**config.mk**
```make
export PLATFORM = ihp-sg13g2
export DESIGN_NAME = fpu_add_sequencer
export DESIGN_NICKNAME = d
export VERILOG_FILES = /design/src/rtl/fpu_add_sequencer.sv
export SDC_FILE = /design/constraint.sdc
export NUM_CORES = 1
export LEC_CHECK = 0
export ABC_CLOCK_PERIOD_IN_PS = 2200
export BUFFER_PORTS_ARGS = -buffer_cell sg13g2_buf_4
export CAP_MARGIN = 10
export CORE_MARGIN = 30
export CORE_UTILIZATION = 56
export CTS_CLUSTER_SIZE = 6
export DETAILED_ROUTE_END_ITERATION = 12
export PLACE_DENSITY = 0.88
export SYNTH_ARGS = -nofsm -noshare
export SYNTH_HDL_FRONTEND = slang
export SYNTH_SLANG_ARGS = --single-unit
```
**constraint.sdc**
```tcl
create_clock -name clk -period 2.2 [get_ports clk]
set_clock_uncertainty 0.2 [all_clocks]
set_input_delay 0 -clock clk [delete_from_list [all_inputs] [get_ports clk]]
set_output_delay 0 -clock clk [all_outputs]
set_load 0.02 [all_outputs]
```
**src/rtl/fpu_add_sequencer.sv**
```systemverilog
// fpu_add_sequencer: register front end for the pipelined FP16 adder.
// Holds operands, issues one add at a time, waits for the completion
// pulse with a timeout, captures and classifies the result, counts
// completions and optionally chains the result back into operand A.
module fpu_add_sequencer #(
   parameter int unsigned TIMEOUT_CYCLES = 15
) (
   input  logic        clk,
   input  logic        rst_n,
   input  logic [3:0]  addr,
   input  logic [31:0] data_in,
   input  logic        data_write,
   input  logic        data_read,
   output logic [31:0] data_out,
   output logic [31:0] add_a,
   output logic [31:0] add_b,
   output logic        add_valid_in,
   input  logic [31:0] add_result,
   input  logic        add_valid_out,
   output logic        irq
);

   typedef enum logic [1:0] {
      IDLE  = 2'd0,
      ISSUE = 2'd1,
      WAIT  = 2'd2
   } state_t;

   localparam logic [3:0] ADDR_OPA    = 4'h0;
   localparam logic [3:0] ADDR_OPB    = 4'h1;
   localparam logic [3:0] ADDR_CTRL   = 4'h2;
   localparam logic [3:0] ADDR_RESULT = 4'h3;
   localparam logic [3:0] ADDR_STATUS = 4'h4;
   localparam logic [3:0] ADDR_COUNT  = 4'h5;

   // Last value of the wait counter before the outstanding add is abandoned.
   localparam logic [7:0] WAIT_LAST = 8'(TIMEOUT_CYCLES - 1);

   state_t      state;
   logic [7:0]  wait_cnt;
   logic [15:0] opa;
   logic [15:0] opb;
   logic [15:0] res;
   logic [15:0] count;
   logic        acc;
   logic        irq_en;
   logic        done;
   logic        timeout;
   logic        f_nan;
   logic        f_inf;
   logic        f_zero;
   logic        f_sign;

   logic        idle;
   logic        busy;
   logic        wr_opa;
   logic        wr_opb;
   logic        wr_ctrl;
   logic        ctrl_start;
   logic        ctrl_clear;
   logic        rd_result;
   logic        capture;
   logic        expire;
   logic [15:0] cap;
   logic [4:0]  cap_exp;
   logic [9:0]  cap_frac;
   logic        cap_nan;
   logic        cap_inf;
   logic        cap_zero;
   logic        cap_sign;
   logic        unused_bits;

   // Host access decode and completion/timeout qualifiers.
   always_comb begin
      idle       = (state == IDLE);
      busy       = ~idle;
      wr_opa     = data_write & (addr == ADDR_OPA);
      wr_opb     = data_write & (addr == ADDR_OPB);
      wr_ctrl    = data_write & (addr == ADDR_CTRL);
      ctrl_clear = wr_ctrl & data_in[2];
      ctrl_start = wr_ctrl & data_in[0] & ~data_in[2];
      rd_result  = data_read & (addr == ADDR_RESULT);
      // A clear landing on the completion cycle aborts; the response is dropped.
      capture    = (state == WAIT) & add_valid_out & ~ctrl_clear;
      expire     = (state == WAIT) & ~add_valid_out & (wait_cnt == WAIT_LAST);
   end

   // FP16 classification of the incoming adder result.
   always_comb begin
      cap      = add_result[15:0];
      cap_exp  = cap[14:10];
      cap_frac = cap[9:0];
      cap_nan  = (cap_exp == 5'h1F) & (cap_frac != 10'd0);
      cap_inf  = (cap_exp == 5'h1F) & (cap_frac == 10'd0);
      cap_zero = (cap[14:0] == 15'd0);
      cap_sign = cap[15];
   end

   // Operand registers and latched control bits.
   always_ff @(posedge clk or negedge rst_n) begin
      if (!rst_n) begin
         opa    <= '0;
         opb    <= '0;
         acc    <= 1'b0;
         irq_en <= 1'b0;
      end else begin
         if (wr_ctrl) begin
            acc    <= data_in[1];
            irq_en <= data_in[3];
         end
         if (idle && wr_opa)
            opa <= data_in[15:0];
         else if (capture && acc)
            opa <= cap;
         if (idle && wr_opb)
            opb <= data_in[15:0];
      end
   end

   // Issue/wait sequencer with result capture, status and completion count.
   always_ff @(posedge clk or negedge rst_n) begin
      if (!rst_n) begin
         state        <= IDLE;
         add_valid_in <= 1'b0;
         wait_cnt     <= '0;
         res          <= '0;
         count        <= '0;
         done         <= 1'b0;
         timeout      <= 1'b0;
         f_nan        <= 1'b0;
         f_inf        <= 1'b0;
         f_zero       <= 1'b0;
         f_sign       <= 1'b0;
      end else if (ctrl_clear) begin
         state        <= IDLE;
         add_valid_in <= 1'b0;
         wait_cnt     <= '0;
         res          <= '0;
         count        <= '0;
         done         <= 1'b0;
         timeout      <= 1'b0;
         f_nan        <= 1'b0;
         f_inf        <= 1'b0;
         f_zero       <= 1'b0;
         f_sign       <= 1'b0;
      end else begin
         add_valid_in <= 1'b0;
         // Reading RESULT acknowledges done; a same-edge capture overrides below.
         if (rd_result)
            done <= 1'b0;
         unique case (state)
            IDLE: begin
               if (ctrl_start) begin
                  state        <= ISSUE;
                  add_valid_in <= 1'b1;
                  done         <= 1'b0;
                  timeout      <= 1'b0;
               end
            end
            ISSUE: begin
               state    <= WAIT;
               wait_cnt <= '0;
            end
            WAIT: begin
               if (capture) begin
                  res    <= cap;
                  f_nan  <= cap_nan;
                  f_inf  <= cap_inf;
                  f_zero <= cap_zero;
                  f_sign <= cap_sign;
                  done   <= 1'b1;
                  count  <= count + 16'd1;
                  state  <= IDLE;
               end else if (expire) begin
                  timeout <= 1'b1;
                  state   <= IDLE;
               end else begin
                  wait_cnt <= wait_cnt + 8'd1;
               end
            end
            default: state <= IDLE;
         endcase
      end
   end

   // Combinational read mux; write-only and unmapped addresses read zero.
   always_comb begin
      data_out = '0;
      unique case (addr)
         ADDR_OPA:    data_out = {16'd0, opa};
         ADDR_OPB:    data_out = {16'd0, opb};
         ADDR_RESULT: data_out = {16'd0, res};
         ADDR_STATUS: data_out = {25'd0, timeout, f_sign, f_zero, f_inf, f_nan, done, busy};
         ADDR_COUNT:  data_out = {16'd0, count};
         default:     data_out = '0;
      endcase
   end

   assign add_a       = {16'd0, opa};
   assign add_b       = {16'd0, opb};
   assign irq         = done & irq_en;
   assign unused_bits = &{1'b0, add_result[31:16], data_in[31:16]};

endmodule

```
==> results.json, run 1 <==
{
  "status": "finished, violations left",
  "violations": "max-fanout violations",
  "rows": 31,
  "drive_above_1_share_pct": 16.7,
  "start_kind": "flip-flop",
  "drt_iter0_markers": 410,
  "path_max_fanout": 8,
  "area_delta_synth_final_pct": 32.5,
  "layout_min_cycle_time_ps": 2080,
  "vias": 4274,
  "coreArea_um2": 13900,
  "nets": 718,
  "layout_setup_ws_ps": 125,
  "drt.antenna.violating_nets": 0,
  "power.total_mw": 4.20,
  "synth.area.top_cells": "dfrbpq_1, mux2_1, buf_1, nand2_1, a22oi_1",
  "taps": 0,
  "cap_violations": 0,
  "htreeDepth": 4,
  "startpoint": "state[0]",
  "clkTransAtPathRegs_ps": 40,
  "clkPwrFrac_pct": 23.2,
  "yosysMostFrequentCell": "dfrbpq_1",
  "synth_cell_type_count": 29,
  "grt_pass1_wl_um": 34000,
  "maxSlewHeadroom_pct": 84.3,
  "ys_ff_latch": 82,
  "clk_latency_ps": 340,
  "rsz0062_at_grt": "false",
  "switchingPower_mw": 0.910,
  "via_per_inst": 6.51,
  "dp_hpwl_um": 16500,
  "die_w_um": 180,
  "drc": 0,
  "syn_area_um2": 8030,
  "cts_root_buf": "buf_4",
  "cpMaxStageDelayCell": "dlygate4sd3_1",
  "io_buffers": 90,
  "swShare_pct": 21.6,
  "boundaryPins": 171,
  "drv_fanout": 1,
  "max_stage_delay_ps": 390,
  "timing_hold_violations_final": 0,
  "finalMaxSlewViolations": 0,
  "fp.dieH_um": 180,
  "diodes": 0,
  "place.gp.congestion": 0.608,
  "wl_per_cell_um": 35.0,
  "antenna_found_initial": 0,
  "grt_overflow": 0,
  "crit_required_ps": 2220,
  "cts_setup_buffers": 0,
  "synth_top_flop_cell": "dfrbpq_1",
  "cts_num_sinks": 82,
  "cts_max_path_buffers": 2,
  "cp.arrival_ps": 2090,
  "first_pass_iters": 5,
  "hp-class": "input port to async pin",
  "routed_wl_um": 23000,
  "ys_top_cells_by_count": "dfrbpq_1, buf_1, nand2_1",
  "leakage_nw": 315,
  "p_comb_share_pct": 17.6,
  "numCtsBuffers": 17,
  "cp-end-kind": "flip-flop",
  "pwr-share-seq_pct": 59.2,
  "synth.top_cell.area_share_pct": 50.0,
  "finalCritPeriodShare_pct": 94.3,
  "ys_seq_area_share_pct": 50.0,
  "worst-setup-path-type": "flip-flop to flip-flop",
  "p_per_area_nw_per_um2": 395,
  "initial_core_util_pct": 57.6,
  "finalSetupTns_ps": 0,
  "path_buf_inv": 4,
  "grtUsageTotal_pct": 9.73,
  "synthDominantAreaCellType": "dfrbpq_1",
  "p_int_mw": 3.29,
  "synth.avg_cell_area_um2": 16.9,
  "setup_violations": 0,
  "dp_slack_ps": 443,
  "tritoncts": "built",
  "fmax_ghz": 0.482,
  "dieArea_um2": 32300,
  "grt_max_degree": 17,
  "synthCells": 476,
  "reg2reg_from": "state[0]",
  "yosysWarnings": 1,
  "first_global_vias": 4260,
  "cp_cell_sequence": "buf_1 -> nand2b_1 -> nor2_1 -> buf_2 -> nand2_1 -> dlygate4sd3_1 -> a21oi_1 -> dlygate4sd3_1",
  "ir_drop_uv": 5160,
  "critPathTopFamily": "buffers and inverters",
  "cp_common_cell": "dlygate4sd3_1",
  "tightest_slew_ps": 393
}
==> power by group through the flow <==
stage	registers (mW)	clock network [mW]	logic, mW
floorplan	2.53	0	0.260
global placement	2.49	0	0.628
detailed placement	2.50	0	0.650
CTS	2.48	0.980	0.718
global route	2.51	1.04	0.787
finish	2.49	0.975	0.738
==> placed cells by master, fill, tap and decap left out, types with 4 or more instances in the layout <==
cell type	n
a21oi_1	24
a22oi_1	35
and2_1	8
buf_1	42
buf_4	91
buf_8	16
dfrbpq_1	82
dlygate4sd3_1	50
inv_1	28
mux2_1	55
nand2_1	61
nand2b_1	4
nand3_1	17
nand4_1	4
nor2_1	29
nor2b_1	4
nor3_1	14
nor4_1	6
o21ai_1	8
or3_1	6
tielo	48
xnor2_1	4
xor2_1	9
==> cells by family (layout without fill, tap and decap cells) <==
family                    Yosys count  count (layout)  share of synthesized area, %
other                               1              48                        0.0904
xor gates and xnor gates           13              13                          2.35
AOI/OAI and AO/OA                  68              68                          8.53
and+or+nand+nor                   163             163                          17.7
muxes                              55              55                          12.4
buffers and inverters              94             228                          8.91
DFF                                82              82                          50.0
==> worst reg2reg max path, stage delays in order, from the launching register on <==
cell	delay [ps]
dfrbpq_1	200
buf_1	150
nand2b_1	180
nor2_1	120
buf_2	180
nand2_1	70
dlygate4sd3_1	390
a21oi_1	80
dlygate4sd3_1	390
==> registers in the layout (all words and copies together) (netlist names), 2 cells and up <==
register	flops
opb	16
res	16
state	2
count	16
opa	16
wait_cnt	8
==> final cells by class <==
class                   instances  area, µm²
repair buffers                183       2440
clock inverters                14       76.2
multi-input cells             299       3290
tie cells                      48        348
clock buffers                  17        392
fillers                       486       3310
inverters                      14       76.2
flip-flops and latches         82       4020
==> per-layer routing <==
metal	vias to the layer above	routed length (µm)	GRT usage (%)
Metal1	1960	-	-
Metal2	2029	12100	25.9
Metal3	277	9260	13.8
Metal4	8	1690	0.731
Metal5	-	23	0
==> timing repair <==
action / 4_1_cts / 5_1_grt
gates resized for setup: 0 / 1
setup endpoints to repair: 0 / 3
hold endpoints to repair: 81 / 0
hold buffers: 50 / 0
==> path summary, 6_finish.rpt <==
check,cells past startpoint,end,slack (ps)
setup / recovery,8,res[2],120
hold / removal,2,opa[1],30
setup reg to reg,8,res[2],120
hold reg to reg,2,res[8],100
max in group asynchronous,5,count[12],1010
min in group clk,3,opb[4],40
==> per-stage QoR <==
| stage | instances | utilization (%) | cell area, µm² | hold WS [ps] |
|---|---|---|---|---|
| 2_1_floorplan | 523 | - | 8370 | -103 |
| 3_3_place_gp | 576 | 67.0 | 9350 | -20.3 |
| 3_5_place_dp | 576 | 67.0 | 9350 | -15.5 |
| 4_1_cts | 657 | 76.2 | 10600 | 13.6 |
| 5_1_grt | 657 | 76.2 | 10600 | 3.10 |
| 6_report | 657 | 76.2 | 10600 | 32.9 |
Note: power is estimated with default switching activity, not from simulation.
==> inputs of run 2 (changes only) <==
--- a/config.mk
+++ b/config.mk
@@ -12,7 +12,9 @@
 export CORE_UTILIZATION = 56
 export CTS_CLUSTER_SIZE = 6
 export DETAILED_ROUTE_END_ITERATION = 12
+export MAX_ROUTING_LAYER = Metal4
 export PLACE_DENSITY = 0.88
+export SKIP_CTS_REPAIR_TIMING = 1
 export SYNTH_ARGS = -nofsm -noshare
 export SYNTH_HDL_FRONTEND = slang
 export SYNTH_SLANG_ARGS = --single-unit
==> run 2 against run 1 <==
Compared with the run above:
- the run still ends with max-fanout violations unresolved
- die area unchanged
- sequential power about the same
- critical path depth unchanged
- core utilization about the same
- critical path type unchanged
==> results.json, run 2 (synthesis results as in run 1) <==
{
  "status": "finished, violations left",
  "violations": "max-fanout violations",
  "dieArea_um2": 32300,
  "drt.antenna.violating_nets": 0,
  "cts_num_sinks": 82,
  "io_buffers": 90,
  "taps": 0,
  "cp-end-kind": "flip-flop",
  "ir_drop_uv": 5270,
  "drive_above_1_share_pct": 16.6,
  "finalMaxSlewViolations": 0,
  "dp_hpwl_um": 16500,
  "tightest_slew_ps": 407,
  "layout_setup_ws_ps": 104,
  "grt_max_degree": 17,
  "clk_latency_ps": 340,
  "drv_fanout": 1,
  "cts_max_path_buffers": 2,
  "hp-class": "input port to async pin",
  "grtUsageTotal_pct": 11.7,
  "grt_pass1_wl_um": 29900,
  "via_per_inst": 6.54,
  "layout_min_cycle_time_ps": 2100,
  "initial_core_util_pct": 57.6,
  "die_w_um": 180,
  "mostFrequentLayoutCells": "buf_4, dfrbpq_1, nand2_1",
  "finalSetupTns_ps": 0,
  "path_max_fanout": 8,
  "tritoncts": "built",
  "cp.arrival_ps": 2120,
  "first_pass_iters": 5,
  "worst-setup-path-type": "flip-flop to flip-flop",
  "metal2_length_um": 11900,
  "fmax_ghz": 0.477,
  "drc": 0,
  "crit_required_ps": 2220,
  "area_delta_synth_final_pct": 32.5,
  "cap_violations": 0,
  "first_global_vias": 3969,
  "finalCritPeriodShare_pct": 95.3,
  "drt_iter0_markers": 457,
  "boundaryPins": 171,
  "htreeDepth": 4,
  "routed_wl_um": 23600,
  "wl_per_cell_um": 36.0,
  "rsz0062_at_grt": "false",
  "vias": 4300,
  "numCtsBuffers": 17,
  "n_fill_cell": 488,
  "start_kind": "flip-flop",
  "clkTransAtPathRegs_ps": 40,
  "timing_hold_violations_final": 0,
  "p_per_area_nw_per_um2": 396,
  "layout_commonest_cell": "buf_4",
  "cts_root_buf": "buf_4",
  "antenna_found_initial": 0,
  "wl_metal3_um": 9450,
  "fp.dieH_um": 180,
  "route.metal4.wl_um": 2250,
  "place.gp.congestion": 0.763,
  "coreArea_um2": 13900,
  "maxSlewHeadroom_pct": 83.8,
  "nets": 718,
  "setup_violations": 0,
  "diodes": 0,
  "leakage_nw": 315,
  "dp_slack_ps": 443,
  "rows": 31,
  "grt_overflow": 0
}
[run 2: area by class of cell]
type / instances / area (µm²) / area share [%]
inverters: 14 / 76.2 / 0.717
repair buffers: 183 / 2430 / 22.9
clock buffers: 17 / 392 / 3.69
clock inverters: 14 / 76.2 / 0.717
flip-flops and latches: 82 / 4020 / 37.8
multi-input cells: 299 / 3290 / 30.9
tie cells: 48 / 348 / 3.28
[run 2: power by group]
part	total, mW	internal [mW]	switching (mW)
registers	2.49	2.34	0.148
logic	0.739	0.379	0.360
clock network	0.983	0.568	0.416
[run 2: worst paths after layout]
kind                       startpoint  endpoint  slack, ps  cells past startpoint
setup reg to reg             state[0]    res[0]        100                      8
hold / removal                  rst_n    opa[1]         30                      2
hold reg to reg                res[8]    res[8]        110                      2
min in group clk           data_in[4]    opb[4]         40                      3
max in group asynchronous       rst_n    res[8]       1020                      5
setup / recovery             state[0]    res[0]        100                      8
[run 2: critical path: stages (launching register included)]
cell and delay (ps):
dfrbpq_1 190, buf_1 140, nand2b_1 180, nor2_1 120, buf_1 230, nand2_1 90
dlygate4sd3_1 390, a21oi_1 60, dlygate4sd3_1 380
[run 2: per-layer routing]
| metal | part of all wire (%) | track usage (%) |
|---|---|---|
| Metal2 | 50 | 22.0 |
| Metal3 | 40 | 12.7 |
| Metal4 | 9.5 | 0.281 |
| Metal5 | 0 | - |
[run 2: through the flow]
| stage | cells | utilization, % | instance area (µm²) | hold WS (ps) | total power, mW |
|---|---|---|---|---|---|
| 6_report | 657 | 76.2 | 10600 | 30.2 | 4.22 |
| 5_1_grt | 657 | 76.2 | 10600 | 1.79 | 4.35 |
| 4_1_cts | 607 | 70.4 | 9820 | -368 | 4.12 |
| 3_5_place_dp | 576 | 67.0 | 9350 | -15.5 | 3.15 |
| 3_3_place_gp | 576 | 67.0 | 9350 | -20.3 | 3.12 |
| 2_1_floorplan | 523 | - | 8370 | -103 | 2.79 |
